[config.mk]
export PLATFORM = asap7
export DESIGN_NAME = serout_ctrl
export DESIGN_NICKNAME = d
export VERILOG_FILES = /design/src/rtl/serout_ctrl.sv
export SDC_FILE = /design/constraint.sdc
export NUM_CORES = 1
export LEC_CHECK = 0
export ABC_CLOCK_PERIOD_IN_PS = 435
export BUFFER_PORTS_ARGS = -buffer_cell BUFx4_ASAP7_75t_R
export CAP_MARGIN = 20
export CORE_MARGIN = 1.5
export CORE_UTILIZATION = 35
export CORNER = BC
export DETAILED_ROUTE_END_ITERATION = 10
export SETUP_SLACK_MARGIN = 15.0
export SKIP_CTS_REPAIR_TIMING = 1
export SYNTH_ARGS = -nofsm -noshare
export SYNTH_HDL_FRONTEND = slang
export SYNTH_SLANG_ARGS = --single-unit
[constraint.sdc]
# times in ps, capacitances in fF
create_clock -name clk -period 435 [get_ports clk]
set_input_delay 65.25 -clock clk [delete_from_list [all_inputs] [get_ports clk]]
set_output_delay 65.25 -clock clk [all_outputs]
set_load 1 [all_outputs]
[src/rtl/serout_ctrl.sv]
`default_nettype none
// ============================================================================
// Module   : serout_ctrl
// Brief    : Serial-output controller: holding register, shifter and
//            start/data/stop framing FSM advanced by a bit-rate tick.
// Revision : 1.0 - initial release
// ============================================================================
module serout_ctrl #(
    parameter int DATA_BITS = 8,
    parameter int STOP_BITS = 1
) (
    input  logic                 clk,
    input  logic                 nReset,
    input  logic                 bitTick,
    input  logic                 wrStrobe,
    input  logic [DATA_BITS-1:0] wrData,
    input  logic                 forceBreak,
    input  logic                 clrOverrun,
    output logic                 serOut,
    output logic                 busy,
    output logic                 holdEmpty,
    output logic                 needData,
    output logic                 xmtDone,
    output logic                 overrun
);

    localparam int c_cntW = $clog2(DATA_BITS + 1);
    localparam logic [c_cntW-1:0] c_lastData = c_cntW'(DATA_BITS - 1);
    localparam logic [c_cntW-1:0] c_lastStop = c_cntW'(STOP_BITS - 1);

    typedef enum logic [1:0] {
        S_IDLE  = 2'd0,
        S_START = 2'd1,
        S_DATA  = 2'd2,
        S_STOP  = 2'd3
    } state_t;

    state_t                r_state;
    state_t                w_nextState;
    logic [DATA_BITS-1:0]  r_hold;
    logic [DATA_BITS-1:0]  r_shift;
    logic [DATA_BITS-1:0]  w_nextShift;
    logic [c_cntW-1:0]     r_bitCnt;
    logic [c_cntW-1:0]     w_nextBitCnt;
    logic                  r_holdEmpty;
    logic                  r_overrun;
    logic                  r_needData;
    logic                  r_serOut;
    logic                  w_load;
    logic                  w_bitVal;

    always_comb begin
        w_nextState  = r_state;
        w_nextShift  = r_shift;
        w_nextBitCnt = r_bitCnt;
        w_load       = 1'b0;
        w_bitVal     = 1'b1;
        case (r_state)
            S_IDLE: begin
                if (bitTick && !r_holdEmpty) begin
                    w_load      = 1'b1;
                    w_nextShift = r_hold;
                    w_nextState = S_START;
                end
            end
            S_START: begin
                w_bitVal = 1'b0;
                if (bitTick) begin
                    w_nextState  = S_DATA;
                    w_nextBitCnt = '0;
                end
            end
            S_DATA: begin
                w_bitVal = r_shift[0];
                if (bitTick) begin
                    w_nextShift = r_shift >> 1;
                    if (r_bitCnt == c_lastData) begin
                        w_nextState  = S_STOP;
                        w_nextBitCnt = '0;
                    end else begin
                        w_nextBitCnt = r_bitCnt + 1'b1;
                    end
                end
            end
            S_STOP: begin
                if (bitTick) begin
                    if (r_bitCnt == c_lastStop) begin
                        w_nextBitCnt = '0;
                        // Pending data chains straight into the next start bit
                        if (!r_holdEmpty) begin
                            w_load      = 1'b1;
                            w_nextShift = r_hold;
                            w_nextState = S_START;
                        end else begin
                            w_nextState = S_IDLE;
                        end
                    end else begin
                        w_nextBitCnt = r_bitCnt + 1'b1;
                    end
                end
            end
            default: w_nextState = S_IDLE;
        endcase
    end

    always_ff @(posedge clk or negedge nReset) begin
        if (!nReset) begin
            r_state  <= S_IDLE;
            r_shift  <= '0;
            r_bitCnt <= '0;
            r_serOut <= 1'b1;
        end else begin
            r_state  <= w_nextState;
            r_shift  <= w_nextShift;
            r_bitCnt <= w_nextBitCnt;
            r_serOut <= forceBreak ? 1'b0 : w_bitVal;
        end
    end

    // A write landing on a load edge refills the holder without overrun
    always_ff @(posedge clk or negedge nReset) begin
        if (!nReset) begin
            r_hold      <= '0;
            r_holdEmpty <= 1'b1;
            r_overrun   <= 1'b0;
            r_needData  <= 1'b0;
        end else begin
            r_needData <= w_load;
            if (wrStrobe) begin
                r_hold      <= wrData;
                r_holdEmpty <= 1'b0;
            end else if (w_load) begin
                r_holdEmpty <= 1'b1;
            end
            if (wrStrobe && !r_holdEmpty && !w_load) begin
                r_overrun <= 1'b1;
            end else if (clrOverrun) begin
                r_overrun <= 1'b0;
            end
        end
    end

    assign serOut    = r_serOut;
    assign busy      = (r_state != S_IDLE);
    assign holdEmpty = r_holdEmpty;
    assign needData  = r_needData;
    assign xmtDone   = (r_state == S_IDLE) && r_holdEmpty;
    assign overrun   = r_overrun;

endmodule
`default_nettype wire

==> flow_summary_export.csv, run 1 <==
group,metric,value,unit
setup_path,start_kind,"flip-flop",
timing,worst_pin_slew,96.71,ps
cells_and_area,area_growth,20.07,%
power,seq_power_share,41.1,%
detailed_routing,drtIter0Drc,19,
floorplan,die_w,10.61,um
clock_network,clk_latency,37,ps
synthesis,synth_area_leaders,"DFFASRHQNx1 (49%), AO21x1 (8.2%), NOR2x1 (4.7%)",
synthesis,yosysTopAreaCell,"DFFASRHQNx1",
setup_path,path_max_fanout,17,
clock_network,numCtsBuffers,3,
synthesis,synth_cell_types,31,
floorplan,num_rows,27,
power,p_int,0.2521,mW
timing,final_hold_viol_count,0,
floorplan,die_area,112.6,sq um
setup_path,cpPeakStageDelay,84,ps
power,p_sw,0.1617,mW
synthesis,ys_warn_count,1,
floorplan,core,55.11,sq um
timing,max_freq,3925,MHz
synthesis,ys_seq_elements,26,
timing,fin_crit_sh,58.57,%
cells_and_area,fill_cells,256,
synthesis,synthCells,138,
detailed_routing,wl_per_cell,1.554,um
setup_path,worstPathCellList,"NAND2x1 > NOR2x1 > BUFx4",
timing,drv_slew,0,
status,status,"finished clean",
detailed_routing,drt-total-wl,359,um
setup_path,arrival,190,ps
global_routing,grt_start_max_net_pins,27,
min_path,worst_hold_path_type,"in -> async",
detailed_routing,vias,1371,
floorplan,io_pins,20,
setup_path,end_kind,"output port",
clock_network,clkSinkCount,26,
setup_path,cp_num_buf_inv,1,
global_routing,grt_first_pass_wirelength,585,um
floorplan,initial_core_util,36.77,%
floorplan,fp.dieH,10.61,um
timing,fin_crit,254.8,ps
placement,port_buffers,19,
cells_and_area,drive_gt1_share,25.99,%
detailed_routing,via_per_inst,5.935,
clock_network,clk_pin_slew_worst_paths,32,ps
timing,setup_viol,0,
power,p_clk_share,11.3,%
timing,maxSlewHeadroom,69.78,%
timing,tns,0,ps
power,p_leak,10.75,nW
power,p_per_area,17000,nW/um^2
power,vdd_drop_max,0.002925,V
timing,rsz0062_at_grt,"no",
synthesis,syn_area,20.27,sq um
global_routing,grt_overflow_total,0,
synthesis,synth_top_cell_area_share,48.63,%
cells_and_area,antenna-diode-count,0,
synthesis,avgSynthCellArea,0.1469,sq um
cells_and_area,fin_nets,192,
clock_network,cts_tree,"done",
placement,hpwlAfterDp,263.3,um
global_routing,grtUsageTotal,3.974,%
setup_path,cp_slowest_cell,"DFFASRHQNx1",
job,max-cap-violations,0,
clock_network,h-tree-depth,1,
clock_network,ctsLongestPathBuffers,2,
synthesis,ys_seq_area_share,48.63,%
setup_path,path_delay_family,"flip-flops",
power,pwr-share-comb,47.5,%
placement,place_congestion,0.4991,
global_routing,grt_pass1_vias,1252,
timing,whs,31.28,ps
detailed_routing,drcViolationCount,0,
detailed_routing,postRouteAntennaNets,0,
power,sw_frac_of_total,39.08,%
clock_network,cts_root_buffer,"BUFx2",
setup_path,critical_path_required,370,ps
setup_path,path_class,"reg -> out",
timing,fin_skew,2.847,ps
detailed_routing,drtPass1Iterations,3,
registers in the layout (all words and copies together), names as in the netlist:
| signal | count |
|---|---|
| serOut | 1 |
| overrun | 1 |
| r_hold | 8 |
| r_bitCnt | 4 |
| needData | 1 |
| holdEmpty | 1 |
| r_shift | 8 |
| r_state | 2 |
cells in the mapped netlist (all sizes together):
cell type and count:
AO22 2, AND5 1, TIEHI 1, NOR2 12, OAI21 7, OR3 9, AOI211 1, INV 17
BUF 9, NOR3 1, OA21 2, AND4 3, OR2 1, NAND2 3, AND3 8, OR5 1
AO222 1, AO21 20, OR4 2, XNOR2 1, AND2 3, OAI22 2, OA211 5, DFFASRHQN 26
final cells by class:
| class | count | area, sq um | share of cell area, % |
|---|---|---|---|
| Inverter | 17 | 0.7436 | 3.056 |
| Tap cell | 54 | 1.575 | 6.471 |
| Multi-Input combinational cell | 85 | 8.690 | 35.71 |
| Sequential cell | 26 | 9.856 | 40.50 |
| Clock buffer | 4 | 0.3937 | 1.618 |
| Timing Repair Buffer | 19 | 1.939 | 7.969 |
| Tie cell | 26 | 1.137 | 4.673 |
worst paths after layout:
check	start	to	slack, ps	cells past startpoint
setup / recovery	r_state[0]$_DFFE_PN0P_	xmtDone	180	3
hold / removal	nReset	needData$_DFF_PN0_	31	1
setup reg to reg	r_state[1]$_DFFE_PN0P_	r_shift[4]$_DFFE_PN0P_	192	4
hold reg to reg	r_shift[0]$_DFFE_PN0P_	serOut$_DFF_PN1_	44	1
max in group asynchronous	nReset	serOut$_DFF_PN1_	374	1
min in group clk	forceBreak	serOut$_DFF_PN1_	33	2
cells in the final DEF, fill, tap and decap left out:
cell,n
AO22x1,2
OR4x1,2
AND2x2,3
OAI21x1,7
OR2x2,1
TIEHIx1,26
OR3x1,2
OR3x2,7
OA211x2,5
INVx1,17
AND4x2,2
AND3x1,8
NOR3x1,1
AO21x1,19
AO222x2,1
AND5x1,1
AOI211x1,1
BUFx8,1
AO21x2,1
AND4x1,1
OR5x1,1
NOR2x1,11
BUFx2,3
BUFx4,19
OA21x2,2
OAI22x1,2
DFFASRHQNx1,26
NAND2x1,3
NOR2x2,1
XNOR2x1,1
routing by layer:
metal / wire length, um / GRT usage, % / vias to the layer above
M6: 0 / 0 / 0
M7: 0 / 0 / -
M5: 13 / 1.342 / 0
M3: 175 / 7.575 / 69
M4: 31 / 1.442 / 14
M1: - / - / 523
M2: 138 / 9.029 / 765
power groups by stage:
| stage | combinational (mW) | sequential [mW] | clock [mW] |
|---|---|---|---|
| 2_1_floorplan | 0.192 | 0.155 | 0 |
| 3_3_place_gp | 0.194 | 0.172 | 0 |
| 3_5_place_dp | 0.196 | 0.172 | 0 |
| 4_1_cts | 0.197 | 0.170 | 0.0479 |
| 5_1_grt | 0.205 | 0.173 | 0.0503 |
| 6_report | 0.197 | 0.170 | 0.0469 |
metrics by stage:
| step | worst slack, ps | utilization [%] | cell area, sq um | total power [mW] | instances |
|---|---|---|---|---|---|
| after floorplan | 265.9 | - | 21.36 | 0.3466 | 163 |
| after global placement | 206.9 | 43.44 | 23.94 | 0.3664 | 227 |
| after detailed placement | 200.8 | 43.44 | 23.94 | 0.3688 | 227 |
| after CTS | 179.8 | 44.15 | 24.33 | 0.4147 | 231 |
| after global routing | 172.0 | 44.15 | 24.33 | 0.4289 | 231 |
| final | 180.2 | 44.15 | 24.33 | 0.4138 | 231 |
logic make-up after synthesis:
kind of cell              count (synthesis)  synth area share (%)
xor gates and xnor gates                  1                0.8633
AOI/OAI and AO/OA                        40                 21.08
DFF                                      26                 48.63
other                                     1                0.2158
and+or+nand+nor                          44                 20.94
buffers and inverters                    26                 8.273
Note: power is estimated with default switching activity, not from simulation.
==> inputs of run 2 (changes only) <==
--- a/config.mk
+++ b/config.mk
@@ -5,7 +5,7 @@
 export SDC_FILE = /design/constraint.sdc
 export NUM_CORES = 1
 export LEC_CHECK = 0
-export ABC_CLOCK_PERIOD_IN_PS = 435
+export ABC_CLOCK_PERIOD_IN_PS = 215
 export BUFFER_PORTS_ARGS = -buffer_cell BUFx4_ASAP7_75t_R
 export CAP_MARGIN = 20
 export CORE_MARGIN = 1.5
==> constraint.sdc (replaced) <==
# times in ps, capacitances in fF
create_clock -name clk -period 215 [get_ports clk]
set_input_delay 32.25 -clock clk [delete_from_list [all_inputs] [get_ports clk]]
set_output_delay 32.25 -clock clk [all_outputs]
set_load 1 [all_outputs]
==> run 2 against run 1 <==
Compared with the run above: global-route usage increased by 0.24 points; total power increased by 120%; largest cell class unchanged; worst setup slack got worse by 160 ps; largest power group unchanged; sequential power increased by 83%; count of clock-buffer cells in the layout unchanged; clock power increased by 100%; non-clock buffer count increased by 12; critical endpoint unchanged; cell count increased by 5.2%.
==> flow_summary_export.csv, run 2 (synthesis results as in run 1) <==
group,metric,value,unit
setup_path,arrival,161,ps
global_routing,use_m4,1.406,%
setup_path,r2r_cells,5,
floorplan,core,55.11,sq um
clock_network,h-tree-depth,1,
clock_network,clk_pin_slew_worst_paths,35,ps
timing,whs,6.089,ps
power,p_sw,0.3441,mW
cells_and_area,fill_cells,290,
clock_network,clk_latency,39,ps
global_routing,use_m3,7.769,%
cells_and_area,fin_nets,204,
job,max-cap-violations,0,
floorplan,num_rows,27,
timing,max_freq,5187,MHz
setup_path,end_kind,"output port",
global_routing,grt_overflow_total,0,
timing,fin_crit,192.8,ps
power,p_int,0.5492,mW
setup_path,ff2ff_setup_slack,23,ps
clock_network,numCtsBuffers,3,
setup_path,r2r_start,"r_state[1]$_DFFE_PN0P_",
power,pwr-share-comb,54.4,%
placement,place_congestion,0.5069,
cells_and_area,antenna-diode-count,0,
power,p_per_area,35150,nW/um^2
setup_path,rr_endpoint,"r_shift[3]$_DFFE_PN0P_",
power,p_clk_share,10.8,%
cells_and_area,fin_util,46.11,%
timing,worst_pin_slew,50.47,ps
status,status,"finished clean",
cells_and_area,multi_input_area,8.748,sq um
power,vdd_drop_max,0.005512,V
floorplan,initial_core_util,36.77,%
timing,rsz0062_at_grt,"no",
setup_path,path_class,"reg -> out",
global_routing,grt_pass1_vias,1302,
placement,hpwlAfterDp,281.9,um
clock_network,cts_tree,"done",
timing,fin_crit_sh,89.67,%
global_routing,m2_usage,9.708,%
global_routing,grtUsageTotal,4.214,%
power,p_total,0.8934,mW
timing,tns,0,ps
floorplan,die_area,112.6,sq um
floorplan,fp.dieH,10.61,um
timing,drv_slew,0,
setup_path,startpoint,"r_state[1]$_DFFE_PN0P_",
floorplan,die_w,10.61,um
floorplan,io_pins,20,
clock_network,clkSinkCount,26,
cells_and_area,top_regs,"r_hold (8), r_shift (8), r_bitCnt (4)",
detailed_routing,drtIter0Drc,36,
global_routing,busiest_layer,"M2",
detailed_routing,vias,1434,
placement,port_buffers,19,
cells_and_area,regArea,9.856,sq um
detailed_routing,drt-m2-wl,151,um
clock_network,ctsLongestPathBuffers,2,
global_routing,grt_first_pass_wirelength,611,um
detailed_routing,dr_wl_m4,33,um
detailed_routing,wl_m3,173,um
power,sw_frac_of_total,38.52,%
setup_path,path_max_fanout,11,
cells_and_area,area_growth,25.40,%
clock_network,cts_root_buffer,"BUFx2",
setup_path,critical_path_required,183,ps
detailed_routing,drt-total-wl,374,um
min_path,worst_hold_path_type,"in -> async",
detailed_routing,wl_per_cell,1.539,um
power,p_leak,11.65,nW
detailed_routing,drtPass1Iterations,2,
timing,final_hold_viol_count,0,
global_routing,grt_start_max_net_pins,27,
detailed_routing,drcViolationCount,0,
cells_and_area,layout_common_cells,"DFFASRHQNx1 (26), TIEHIx1 (26), AO21x1 (19), BUFx4 (19), INVx1 (17)",
detailed_routing,postRouteAntennaNets,0,
detailed_routing,via_per_inst,5.901,
timing,setup_viol,0,
cells_and_area,drive_gt1_share,31.22,%
power,seq_power_share,34.8,%
timing,maxSlewHeadroom,84.23,%
timing,fin_skew,5.025,ps
setup_path,start_kind,"flip-flop",
==> run 2: layout make-up <==
type	instances	share of cell area, %
Clock buffer	4	1.549
Inverter	17	2.926
Multi-Input combinational cell	85	34.42
Sequential cell	26	38.78
Tap cell	54	6.196
Tie cell	26	4.475
Timing Repair Buffer	31	11.65
==> run 2: worst max-delay path by stage <==
stage	depth (start not counted)	slack, ps	end
3_5_place_dp	4	36	r_shift[6]$_DFFE_PN0P_
6_report	4	22	xmtDone
4_1_cts	3	13	xmtDone
3_3_place_gp	3	40	r_shift[7]$_DFFE_PN0P_
5_1_grt	5	17	r_shift[6]$_DFFE_PN0P_
2_1_floorplan	5	46	r_shift[0]$_DFFE_PN0P_
==> run 2: metrics by stage <==
stage | std cells | instance area [sq um] | worst slack [ps]
finish | 243 | 25.41 | 22.21
global route | 243 | 25.41 | 16.52
CTS | 237 | 24.86 | 13.01
detailed placement | 233 | 24.47 | 35.85
global placement | 233 | 24.47 | 39.63
floorplan | 163 | 21.36 | 45.94
==> run 2: critical path, cell delays in order (launching register included) <==
cell and delay (ps):
DFFASRHQNx1 49, BUFx3 26, NAND2x2 15, NOR2x1 9, BUFx4 20
==> run 2: power by group through the flow <==
stage | Sequential (mW) | Combinational, mW | Clock [mW]
2_1_floorplan | 0.313 | 0.389 | 0
3_3_place_gp | 0.318 | 0.454 | 0
3_5_place_dp | 0.319 | 0.455 | 0
4_1_cts | 0.314 | 0.457 | 0.0967
5_1_grt | 0.316 | 0.507 | 0.101
6_report | 0.311 | 0.486 | 0.0961
==> run 2: metal layers <==
| metal | share of wire [%] | vias up |
|---|---|---|
| M3 | 46 | 77 |
| M4 | 8.8 | 14 |
| M1 | - | 548 |
| M5 | 4.0 | 0 |
| M6 | 0 | 0 |
| M2 | 40 | 795 |
| M7 | 0 | - |
==> inputs of run 3 (changes only) <==
--- a/config.mk
+++ b/config.mk
@@ -5,6 +5,7 @@
 export SDC_FILE = /design/constraint.sdc
 export NUM_CORES = 1
 export LEC_CHECK = 0
+export ABC_AREA = 1
 export ABC_CLOCK_PERIOD_IN_PS = 215
 export BUFFER_PORTS_ARGS = -buffer_cell BUFx4_ASAP7_75t_R
 export CAP_MARGIN = 20
==> run 3 against run 2 <==
Compared with the run above: sequential power down 9.0%; utilization down 0.73 points; sequential share of layout area down 1.6 points; synthesized cell count up 8.7%; first-iteration DRC count down 25%; design area up 4.2%; sequential cell count unchanged; global-route usage about the same; via count up 0.28%; fmax up 4.0%; critical path depth up 2; critical path type is now reg -> reg; largest cell class unchanged.
==> flow_summary_export.csv, run 3 <==
group,metric,value,unit
status,status,"finished clean",
synthesis,ys_warn_count,1,
synthesis,synth_top_cell_area_share,46.59,%
setup_path,startpoint,"r_state[0]$_DFFE_PN0P_",
synthesis,synth_cell_types,21,
clock_network,ctsLongestPathBuffers,2,
detailed_routing,wl_per_cell,1.459,um
power,p_leak,11.60,nW
job,max-cap-violations,0,
clock_network,cts_root_buffer,"BUFx2",
global_routing,grt_start_max_net_pins,27,
synthesis,synth_comb_area_leader,"compound AO/OA/AOI/OAI gates",
global_routing,grtUsageTotal,4.211,%
detailed_routing,postRouteAntennaNets,0,
power,seq_power_share,32.1,%
synthesis,synth-xor-area-share,0.7581,%
floorplan,io_pins,20,
synthesis,async_reset_ff_share,100.0,%
timing,final_hold_viol_count,0,
timing,rsz0062_at_grt,"no",
floorplan,fp.dieH,10.77,um
timing,maxSlewHeadroom,77.57,%
power,p_sw,0.4006,mW
detailed_routing,drcViolationCount,0,
timing,setup_viol,0,
clock_network,numCtsBuffers,3,
cells_and_area,top_regs,"r_hold (8), r_shift (8), r_bitCnt (4)",
synthesis,synth_ff_type,"DFFASRHQNx1",
setup_path,start_kind,"flip-flop",
timing,tns,0,ps
global_routing,grt_pass1_vias,1384,
power,p_int,0.4810,mW
cells_and_area,stdcell_area,26.49,sq um
setup_path,path_max_fanout,11,
detailed_routing,wl_m3,188,um
synthesis,ys_seq_area_share,46.59,%
synthesis,synthCells,150,
global_routing,grt_first_pass_wirelength,629,um
synthesis,avgSynthCellArea,0.1410,sq um
setup_path,end_kind,"flip-flop",
global_routing,grt_overflow_total,0,
power,p_clk_share,11.0,%
timing,fin_crit_sh,86.22,%
synthesis,yosysMostFrequentCell,"DFFASRHQNx1",
clock_network,clk_pin_slew_worst_paths,33,ps
timing,drv_slew,0,
detailed_routing,drt-total-wl,375,um
synthesis,ys_seq_elements,26,
detailed_routing,drt-m2-wl,144,um
timing,whs,6.527,ps
synthesis,syn_area,21.16,sq um
placement,place_congestion,0.5118,
cells_and_area,fin_nets,216,
timing,fin_skew,3.938,ps
clock_network,clk_latency,38,ps
floorplan,core,58.38,sq um
floorplan,num_rows,28,
power,vdd_drop_max,0.008419,V
detailed_routing,via_per_inst,5.595,
timing,max_freq,5395,MHz
setup_path,critical_path_required,239,ps
placement,port_buffers,19,
cells_and_area,antenna-diode-count,0,
power,p_per_area,33280,nW/um^2
cells_and_area,area_growth,25.22,%
cells_and_area,layout_common_cells,"DFFASRHQNx1 (26), TIEHIx1 (26), OAI21x1 (23), INVx1 (21)",
floorplan,die_w,10.77,um
timing,fin_crit,185.4,ps
synthesis,synth-compound-area-share,26.26,%
power,pwr-share-comb,56.9,%
cells_and_area,fin_util,45.38,%
detailed_routing,drtPass1Iterations,2,
min_path,worst_hold_path_type,"in -> async",
cells_and_area,drive_gt1_share,21.89,%
synthesis,synth_common_cells,"DFFASRHQNx1 (26), OAI21x1 (23), INVx1 (21)",
placement,hpwlAfterDp,288.2,um
placement,placed_area,25.56,sq um
floorplan,initial_core_util,36.24,%
clock_network,cts_tree,"done",
setup_path,r2r_start,"r_state[0]$_DFFE_PN0P_",
setup_path,arrival,210,ps
clock_network,h-tree-depth,1,
floorplan,die_area,116.1,sq um
detailed_routing,drtIter0Drc,27,
detailed_routing,dr_wl_m4,33,um
power,sw_frac_of_total,45.44,%
synthesis,synthSimpleGateAreaFrac,19.37,%
detailed_routing,vias,1438,
synthesis,synth_area_leaders,"DFFASRHQNx1 (47%), OAI21x1 (13%), AO21x1 (7.9%)",
clock_network,clkSinkCount,26,
timing,worst_pin_slew,71.77,ps
synthesis,synth_fa_ha_area_share,0,%
setup_path,path_class,"reg -> reg",
synthesis,yosysTopAreaCell,"DFFASRHQNx1",
==> run 3: cell types whose count changed after synthesis, moves of 3 or more <==
cell	change
INVx1	+4
NAND2x1	+6
NAND2x2	+3
NOR2x1	+7
OA211x2	-5
OAI21x1	+16
OR3x2	-7
==> run 3: metrics by stage <==
step                      std cells  setup slack, ps  total power, mW
after global routing            257            25.39           0.9178
after detailed placement        247            22.32           0.7743
after global placement          247            24.39           0.7679
final                           257            29.63           0.8816
after CTS                       251            11.29           0.8685
after floorplan                 175            49.42           0.6923
==> run 3: cells by family (layout without fill, tap and decap cells) <==
kind of cell           count (synthesis)  in the layout
other                                  1             26
buffers and inverters                 27             53
AND/OR/NAND/NOR                       43             43
flip-flops                            26             26
XOR/XNOR                               1              1
AO/OA/AOI/OAI                         52             52
==> run 3: power groups by stage <==
stage               registers, mW  logic [mW]  clock network [mW]
floorplan                   0.285       0.407                   0
global placement            0.297       0.471                   0
detailed placement          0.299       0.476                   0
CTS                         0.293       0.477              0.0985
global route                0.287       0.527               0.103
finish                      0.283       0.502              0.0966
==> run 3: path summary, 6_finish.rpt <==
check                      depth (start not counted)                      to  slack (ps)
min                                                2     overrun$_DFFE_PN0P_           7
min reg2reg                                        1     overrun$_DFFE_PN0P_          41
min in group clk                                   2   r_hold[6]$_DFFE_PN0P_           7
max in group asynchronous                          2        serOut$_DFF_PN1_         176
max                                                6  r_shift[1]$_DFFE_PN0P_          30
max reg2reg                                        6  r_shift[1]$_DFFE_PN0P_          30
==> run 3: metal layers <==
layer  vias up  track usage [%]  share of wire [%]
M7           -                0                  0
M6           0                0                  0
M5           0           0.9594                2.4
M4          12            1.604                8.8
M3          66            8.875                 50
M2         797            8.913                 38
M1         563                -                  -
==> run 3: area by class of cell <==
cell class,instances,area [sq um]
clock buffer,4,0.3937
fill,322,31.89
inverter,22,1.006
multi-input combinational,96,9.812
sequential,26,9.856
tap,56,1.633
tie,26,1.137
timing repair buffer,27,2.654
==> run 3: critical path: stages (launching register included) <==
cell	delay, ps
DFFASRHQNx1	56
BUFx3	26
NOR2x1	18
OAI21x1	15
OA21x2	24
NAND2x2	16
OAI21x1	12
